--- src/rtl/addx_seq_pkg.sv ---
`default_nettype none
// ---------------------------------------------------------------------------
// Module : addx_seq_pkg
// Brief  : Shared constants for the addx_seq modular add/sub sequencer.
// Rev    : 1.0  initial release
// ---------------------------------------------------------------------------
package addx_seq_pkg;

  localparam int LANES        = 4;
  localparam int DRAIN_CYCLES = 2;

  localparam logic [1:0] ST_IDLE  = 2'd0;
  localparam logic [1:0] ST_RUN   = 2'd1;
  localparam logic [1:0] ST_DRAIN = 2'd2;

  function automatic int lane_lsb(input int lane, input int width);
    return lane * width;
  endfunction

endpackage
`default_nettype wire

--- src/rtl/addx_lane.sv ---
`default_nettype none
// ---------------------------------------------------------------------------
// Module : addx_lane
// Brief  : Two-stage modular add/subtract for a single lane (operands < q).
// Rev    : 1.0  initial release
// ---------------------------------------------------------------------------
module addx_lane #(
  parameter int MODULUS_WIDTH = 35
) (
  input  logic                     clk,
  input  logic                     rst,
  input  logic                     i_ld1,
  input  logic                     i_ld2,
  input  logic [MODULUS_WIDTH-1:0] i_a,
  input  logic [MODULUS_WIDTH-1:0] i_b,
  input  logic [MODULUS_WIDTH-1:0] i_q,
  input  logic                     i_neg,
  output logic [MODULUS_WIDTH-1:0] o_r
);

  logic [MODULUS_WIDTH:0] r_sum;
  logic [MODULUS_WIDTH:0] r_dif;
  logic                   r_neg;
  logic [MODULUS_WIDTH:0] w_qx;
  logic [MODULUS_WIDTH:0] w_sel;

  assign w_qx  = {1'b0, i_q};
  assign w_sel = r_neg ? r_dif : r_sum;

  // a+q-b stays in (0, 2q) for in-range operands, so one conditional subtract suffices
  always_ff @(posedge clk or posedge rst) begin
    if (rst) begin
      r_sum <= '0;
      r_dif <= '0;
      r_neg <= 1'b0;
      o_r   <= '0;
    end else begin
      if (i_ld1) begin
        r_sum <= {1'b0, i_a} + {1'b0, i_b};
        r_dif <= {1'b0, i_a} + w_qx - {1'b0, i_b};
        r_neg <= i_neg;
      end
      if (i_ld2) begin
        o_r <= (w_sel >= w_qx) ? (w_sel[MODULUS_WIDTH-1:0] - i_q) : w_sel[MODULUS_WIDTH-1:0];
      end
    end
  end

endmodule
`default_nettype wire

--- src/rtl/addx_seq.sv ---
`default_nettype none
// ---------------------------------------------------------------------------
// Module : addx_seq
// Brief  : Per-lane modular add/sub of o1/o2 groups, sequential C1 URAM writes.
//          Optional operand range check enabled by ADDX_RANGE_CHECK_EN.
// Rev    : 1.0  initial release
// ---------------------------------------------------------------------------
module addx_seq
  import addx_seq_pkg::*;
#(
  parameter int DATA_WIDTH    = 64,
  parameter int MODULUS_WIDTH = 35,
  parameter int ADDR_WIDTH    = 12,
  parameter int NUM_BEATS     = 2048
) (
  input  logic                          clk,
  input  logic                          rst,
  input  logic                          i_en,
  input  logic                          i_start,
  input  logic [MODULUS_WIDTH-1:0]      i_modulus,
  input  logic [3:0]                    i_n,
  input  logic [LANES*DATA_WIDTH-1:0]   i_data_o1,
  input  logic [LANES*DATA_WIDTH-1:0]   i_data_o2,
  input  logic                          i_valid,
  input  logic                          i_negate,
  output logic [LANES*DATA_WIDTH-1:0]   o_data_c1,
  output logic [ADDR_WIDTH-1:0]         o_addr_c1,
  output logic                          o_we_c1,
  output logic [3:0]                    o_n_c1,
  output logic                          o_busy,
  output logic                          o_done,
  output logic                          o_err
);

  localparam int                    DRAIN_W = (DRAIN_CYCLES > 1) ? $clog2(DRAIN_CYCLES) : 1;
  localparam logic [ADDR_WIDTH-1:0] C_LAST  = ADDR_WIDTH'(NUM_BEATS - 1);
  localparam logic [DRAIN_W-1:0]    C_DEND  = DRAIN_W'(DRAIN_CYCLES - 1);

  logic [1:0]               r_state;
  logic [ADDR_WIDTH-1:0]    r_beat;
  logic [ADDR_WIDTH-1:0]    r_addr1;
  logic [DRAIN_W-1:0]       r_drain;
  logic                     r_v1;
  logic                     r_last1;
  logic                     w_accept;
  logic                     w_ld2;
  logic [MODULUS_WIDTH-1:0] w_r [LANES];
  logic                     w_unused_hi;

  assign w_accept = i_en & ~i_start & i_valid & (r_state == ST_RUN);
  assign w_ld2    = i_en & ~i_start & r_v1;
  assign o_busy   = (r_state != ST_IDLE);

  for (genvar k = 0; k < LANES; k++) begin : g_lane
    localparam int LSB = lane_lsb(k, DATA_WIDTH);
    addx_lane #(.MODULUS_WIDTH(MODULUS_WIDTH)) u_lane (
      .clk   (clk),
      .rst   (rst),
      .i_ld1 (w_accept),
      .i_ld2 (w_ld2),
      .i_a   (i_data_o1[LSB +: MODULUS_WIDTH]),
      .i_b   (i_data_o2[LSB +: MODULUS_WIDTH]),
      .i_q   (i_modulus),
      .i_neg (i_negate),
      .o_r   (w_r[k])
    );
  end

  always_comb begin
    o_data_c1   = '0;
    w_unused_hi = 1'b0;
    for (int k = 0; k < LANES; k++) begin
      o_data_c1[k*DATA_WIDTH +: MODULUS_WIDTH] = w_r[k];
      w_unused_hi = w_unused_hi
                  ^ (^i_data_o1[k*DATA_WIDTH+MODULUS_WIDTH +: DATA_WIDTH-MODULUS_WIDTH])
                  ^ (^i_data_o2[k*DATA_WIDTH+MODULUS_WIDTH +: DATA_WIDTH-MODULUS_WIDTH]);
    end
  end

`ifdef ADDX_RANGE_CHECK_EN
  logic w_oor;
  always_comb begin
    w_oor = 1'b0;
    for (int k = 0; k < LANES; k++) begin
      if ((i_data_o1[k*DATA_WIDTH +: MODULUS_WIDTH] >= i_modulus) ||
          (i_data_o2[k*DATA_WIDTH +: MODULUS_WIDTH] >= i_modulus)) begin
        w_oor = 1'b1;
      end
    end
  end
`endif

  always_ff @(posedge clk or posedge rst) begin
    if (rst) begin
      r_state   <= ST_IDLE;
      r_beat    <= '0;
      r_addr1   <= '0;
      r_drain   <= '0;
      r_v1      <= 1'b0;
      r_last1   <= 1'b0;
      o_addr_c1 <= '0;
      o_we_c1   <= 1'b0;
      o_n_c1    <= '0;
      o_done    <= 1'b0;
      o_err     <= 1'b0;
    end else if (!i_en) begin
      r_state <= ST_IDLE;
      r_v1    <= 1'b0;
      o_we_c1 <= 1'b0;
      o_done  <= 1'b0;
    end else begin
      // a start squashes both in-flight slots: r_v1 and the write it would produce
      r_v1    <= w_accept;
      r_last1 <= w_accept & (r_beat == C_LAST);
      o_we_c1 <= w_ld2;
      o_done  <= w_ld2 & r_last1;
      if (w_ld2) begin
        o_addr_c1 <= r_addr1;
      end
      if (w_accept) begin
        r_addr1 <= r_beat;
        r_beat  <= r_beat + 1'b1;
      end
      if (i_start) begin
        r_state <= ST_RUN;
        r_beat  <= '0;
        r_drain <= '0;
        o_n_c1  <= i_n;
        if (r_state == ST_IDLE) begin
          o_err <= 1'b0;
        end
      end else begin
        case (r_state)
          ST_IDLE: begin
            if (i_valid) o_err <= 1'b1;
          end
          ST_RUN: begin
            if (w_accept && (r_beat == C_LAST)) begin
              r_state <= ST_DRAIN;
              r_drain <= '0;
            end
          end
          ST_DRAIN: begin
            if (i_valid) o_err <= 1'b1;
            if (r_drain == C_DEND) r_state <= ST_IDLE;
            else                   r_drain <= r_drain + DRAIN_W'(1);
          end
          default: r_state <= ST_IDLE;
        endcase
      end
`ifdef ADDX_RANGE_CHECK_EN
      if (w_accept && w_oor) o_err <= 1'b1;
`endif
    end
  end

endmodule
`default_nettype wire

--- config.mk ---
export PLATFORM = asap7
export DESIGN_NAME = addx_seq
export DESIGN_NICKNAME = d
export VERILOG_FILES = /design/src/rtl/addx_seq_pkg.sv /design/src/rtl/addx_lane.sv /design/src/rtl/addx_seq.sv
export SDC_FILE = /design/constraint.sdc
export NUM_CORES = 2
export LEC_CHECK = 0
export ABC_AREA = 0
export BUFFER_PORTS_ARGS = -buffer_cell BUFx2_ASAP7_75t_R
export CORE_ASPECT_RATIO = 0.7
export CORE_MARGIN = 1.5
export CORE_UTILIZATION = 58
export CORNER = TC
export DETAILED_ROUTE_END_ITERATION = 10
export PLACE_DENSITY = 0.84
export SYNTH_ARGS = -nofsm -noshare
export SYNTH_HDL_FRONTEND = slang
export SYNTH_SLANG_ARGS = --single-unit
--- constraint.sdc ---
# times in ps, capacitances in fF
create_clock -name clk -period 4190 [get_ports clk]
set_input_delay 628.5 -clock clk [delete_from_list [all_inputs] [get_ports clk]]
set_output_delay 628.5 -clock clk [all_outputs]
set_load 1 [all_outputs]
* Word-level counts from Yosys, hierarchy flattened
Cells that the tools add are included.
Operators by class: $add $sub $neg 18, $lt $le $gt $ge 4, equality and inequality tests 8, mux-type cells 26, bitwise gates (word level) 7, reduce and logical (&&, ||, !) cells 15
Operators with widths (number):
- 35-bit by 35-bit adder with 36-bit output | 8
- 36-bit by 35-bit >= comparator with 1-bit output | 4
- 36-bit 2-to-1 mux | 4
- 36-bit by 35-bit subtractor with 36-bit output | 4
- 35-bit 2-to-1 mux | 4
- 35-bit subtractor | 4
- 12-bit 2-to-1 mux | 2
- 12-bit by 1-bit adder with 12-bit output (second input constant) | 1
- 12-bit by 11-bit == test with 1-bit output (second input constant) | 1
- 1-bit 2-to-1 mux | 10
- 2-bit 2-to-1 mux | 4
- 2-bit AND reduction | 4
- 2-bit nonzero test | 4
- 1-bit bitwise AND | 6
- 2-bit case mux with 3 select lines | 1
- 3-bit AND reduction | 2
- 4-bit by 3-bit inequality test with 1-bit output (second input constant) | 1
- 4-bit inequality test (second input constant) | 1
- 4-bit AND reduction | 1
- 3-bit by 2-bit inequality test with 1-bit output (second input constant) | 1
- 3-bit inequality test (second input constant) | 1
- 3-bit nonzero test | 1
- 2-bit by 1-bit == test with 1-bit output (second input constant) | 1
- 2-bit == test (second input constant) | 1
- 7 further kinds | 7
Storage, ports and cells: register bits after elaboration 477, input bits 557, output and inout port bits 276, logic and storage cells 102

* Longest topological paths before layout
word-level depth 9, depth in mapped cells 19, depth with buffers taken out 15

* Hierarchy
A second synthesis with hierarchy kept.
Unflattened totals: cell total of the unflattened synthesis 6244, area, all modules 795.631 um2
By module, submodules not included:
- addx_lane (g_lane[1].u_lane ...) | instances 2, cells each 1489, area each 189.584 um2, sequential area each 40.941 um2
- addx_lane (g_lane[0].u_lane) | instances 1, cells each 1464, area each 188.636 um2, sequential area each 40.941 um2
- addx_lane (g_lane[3].u_lane) | instances 1, cells each 1466, area each 186.128 um2, sequential area each 40.941 um2
- addx_seq | instances 1, cells each 336, area each 41.699 um2, sequential area each 18.196 um2

* Worst setup path before layout
Ideal clock, no wire load.
path type input port to flip-flop, from in i_modulus[1], to reg g_lane[0].u_lane.r_dif[28], library setup time 18.8 ps, data arrival time 1225.9 ps, data required time 4171.2 ps, setup slack 2945.3 ps, cell stages on the path 16, buffers on the path 1, path through BUFx2 > INVx1 > FAx1 > INVx1 > FAx1 > MAJx2 > MAJx2 > AO32x1 > AO32x1 > AO21x1 > AO21x1 > AO21x1 > AO21x1 > AO21x1 > XOR2x2 > OA21x2
On the way: longest elaborated chain between the ends 2
Ends and longest elaborated chain:
- start, declared | line addx_seq.sv:20 | input logic [MODULUS_WIDTH-1:0] i_modulus,
- 35-bit by 35-bit adder with 36-bit output | line addx_lane.sv:40 | r_dif <= {1'b0, i_a} + w_qx - {1'b0, i_b};
- 36-bit by 35-bit subtractor with 36-bit output | line addx_lane.sv:40
- end signal, assigned | line addx_lane.sv:40
- end, declared | line addx_lane.sv:22 | logic [MODULUS_WIDTH:0] r_dif;
Every way passes these cells. A chain may end at the register's enable or synchronous reset.

* Final worst setup path
from in i_modulus[2], to reg g_lane[3].u_lane.r_dif[30]
On the way: longest elaborated chain between the ends 2
Ends and longest elaborated chain (line):
- 35-bit by 35-bit adder with 36-bit output | addx_lane.sv:40
- 36-bit by 35-bit subtractor with 36-bit output | addx_lane.sv:40
- end signal, assigned | addx_lane.sv:40
- end, declared | addx_lane.sv:22
Every way passes these cells.

==> results by group <==
Final layout
  – Share of layout cells above drive strength 1: 46.7%
  – Final nets: approximately 7600
  – Util after Layout: 63.2%
  – N_diodes: 0
  – Finished Layout Cells: between 7000 and 8000
  – Area growth syn-to-layout: 8.10%

Timing
  – Worst Tran Pin Value: roughly 430 ps
  – F_max: around 0.81 GHz
  – Min Tclk post-route: between 1000 and 1500 ps
  – Fin crit share: 29.4%
  – Clk_skew: 11.5 ps
  – RSZ-0062 raised after global routing: false
  – Max-slew violation count: 84
  – Final setup fails: 0
  – Setup TNS: 0 ps
  – Fin. Hold Viols: 0
  – Rel. slew slack: -34.3%

Global route
  – GRT Resource Usage Total: 16.7%
  – Vias in the first global route: between 50000 and 60000
  – Largest net degree at the start of global routing: around 180
  – Global-route wire length before repair: around 33000 um
  – GRT Residual Overflow: 0

Route
  – DR WL/cell: around 3.2 um
  – DRT iter0 DRCs: 1771
  – Detailed-route DRC error count: 0
  – First-pass detailed-route iteration total: 5
  – Vias: 62100
  – Aggregate routed wire length: approximately 23000 um
  – Detail Route Antenna Nets: 0
  – Vias/cell: about 8.6

Critical path
  – Worst-path fanout max: 16
  – Startpoint Class: input pin
  – Worst setup path class: in2reg
  – Setup crit end kind: register
  – Crit path required time: 4259 ps
  – CP arrival: 1301 ps

Yosys
  – Cell count after synthesis: 6064
  – #FFs+latches synth: 477
  – Synthesized cell area: 782 um^2
  – Top cell type's share of synthesized area: between 20% and 30%
  – Synth Warn #: 1
  – Leading area contributor after synthesis: DFFASRHQNx1
  – Synth area leaders: DFFASRHQNx1, XOR2x2, AND2x2
  – Sequential share of the synthesized area: a little under a quarter
  – Main synth FF type: DFFASRHQNx1
  – Synth Area per Inst: 0.129 um^2
  – Post-synth ARST share: 100%
  – Yosys cell types: 51

Floorplan
  – Die area: 0.00158 mm^2
  – Die Y: 33.7 um
  – Core ar.: approximately 0.0013 mm^2
  – Row cnt: 113
  – Die W: 46.9 um
  – Starting density of the core: 58.4%
  – I/O pin count: 833

CTS
  – # resized after CTS: 0
  – Reg clk slew, reported paths: approximately 16 ps
  – TritonCTS Sinks: 477
  – TritonCTS Buffers: 27
  – Setup bufs post-CTS: 0
  – Post-CTS Hold Fix Bufs: 0
  – Number of H-tree levels: 1
  – Clock Latency Late Sink: ~96 ps
  – CTS tree: done
  – Clock tree buffer depth: 3
  – Clk root buf: BUFx16f

Place
  – # port buffers: 484
  – Final HPWL DP: roughly 19000 um
  – DP Cell Count: about 7100
  – Final Wtd Congestion: 0.660

Pwr
  – Power density over the cells: 1220 mW/mm^2
  – Worst VDD drop: 0.000503 V
  – Leak: 0.607 uW
  – Total power: 1030 uW

Run status
  – Violations in the final reports: slew limit
  – Status: finished with violations

Job
  – Max cap viols: 0

Worst hold path
  – Worst hold path class: reg2reg
## per-stage QoR
| stage | hold slack [ps] | worst slack (ps) | instance area (um^2) |
|---|---|---|---|
| after CTS | 56.8 | 2978 | 844 |
| final | 56.7 | 2958 | 845 |
| after global placement | 56.6 | 2887 | 830 |
| after global routing | 59.0 | 2949 | 845 |
| after floorplan | 53.9 | 2230 | 808 |
| after detailed placement | 57.1 | 2881 | 830 |
## area by class of cell
cell class,count,area [um^2]
Fill cell,6926,493
Clock inverter,14,1.55
Tie cell,593,25.9
Tap cell,283,8.25
Sequential cell,477,181
Timing Repair Buffer,536,41.5
Multi-Input combinational cell,4750,552
Clock buffer,35,12.7
Inverter,501,22.1
## cell families after synthesis
logic type               after synthesis  share of synthesized area (%)
XOR/XNOR                             813                           16.7
AND/OR/NAND/NOR                     1750                           20.2
AO/OA/AOI/OAI                       1690                           24.1
adder cells (fa/ha/maj)              497                           9.72
other                                  2                         0.0112
buffers and inverters                835                           6.21
flip-flops                           477                           23.1
## layer usage
metal / routed length [um] / vias up / part of all wire (%) / GRT usage, %
M1: - / 21300 / - / -
M6: 31 / 2 / 0.13 / 0.135
M5: 947 / 34 / 4.1 / 3.77
M4: 5450 / 756 / 24 / 12.4
M7: 0 / - / 0 / 0
M2: 7540 / 33700 / 33 / 39.9
M3: 9050 / 6308 / 39 / 27.2
## worst paths after layout
path                                                start  cells after the start                    endpoint  slack, ps
worst max-delay path                         i_modulus[2]                     14  g_lane[3].u_lane.r_dif[30]       2958
max in group asynchronous                             rst                      5  g_lane[2].u_lane.r_sum[19]       3294
worst min-delay path            g_lane[2].u_lane.r_sum[1]                      1   g_lane[2].u_lane.r_sum[1]         57
min in group asynchronous                             rst                      2                o_addr_c1[2]        545
worst max register to register     g_lane[0].u_lane.r_neg                     13     g_lane[2].u_lane.o_r[1]       3231
worst min register to register  g_lane[2].u_lane.r_sum[1]                      1   g_lane[2].u_lane.r_sum[1]         57
## registers in the layout, summed over array words and instances (netlist names), 2 cells and up
| register | count |
|---|---|
| g_lane.u_lane.r_dif | 144 |
| g_lane.u_lane.r_sum | 144 |
| g_lane.u_lane.o_r | 140 |
| o_addr_c1 | 12 |
| r_addr1 | 12 |
| r_beat | 12 |
| o_n_c1 | 4 |
| r_state | 2 |
## power by group
group	switching (uW)	leakage (uW)	internal, uW
clock	52.4	0.0220	69.4
combinational	330	0.495	338
sequential	37.9	0.0899	199
## critical path, cell delays in order
cell and delay [ps]:
BUFx2 40, INVx1 105, FAx1 138, MAJx2 52, MAJx2 31, AO21x1 27
AO21x1 33, AO21x1 35, AOI221x1 32, NOR2x1 28, OA211x2 42, AO21x1 32
XOR2x2 40, OA21x2 21
## placed cells by master (no fill, tap or decap), types with 116 or more instances in the layout
| cell type | instances |
|---|---|
| DFFASRHQNx1 | 477 |
| OA211x2 | 217 |
| INVx1 | 496 |
| OA21x2 | 394 |
| AOI21x1 | 145 |
| BUFx2 | 487 |
| TIEHIx1 | 477 |
| FAx1 | 148 |
| MAJx2 | 349 |
| XOR2x2 | 462 |
| XNOR2x2 | 349 |
| NAND2x1 | 465 |
| TIELOx1 | 116 |
| AO21x1 | 604 |
| AND2x2 | 655 |
| AND3x1 | 204 |
## synthesized netlist by cell type (204+ instances only)
cell and number:
OA211x2 217, XOR2x2 462, OA21x2 394, DFFASRHQNx1 477, AND2x2 655, NAND2x1 465, XNOR2x2 349, AND3x1 204
INVx1 499, MAJx2 349, AO21x1 604, BUFx2 286
(Power assumes the default switching activity.)
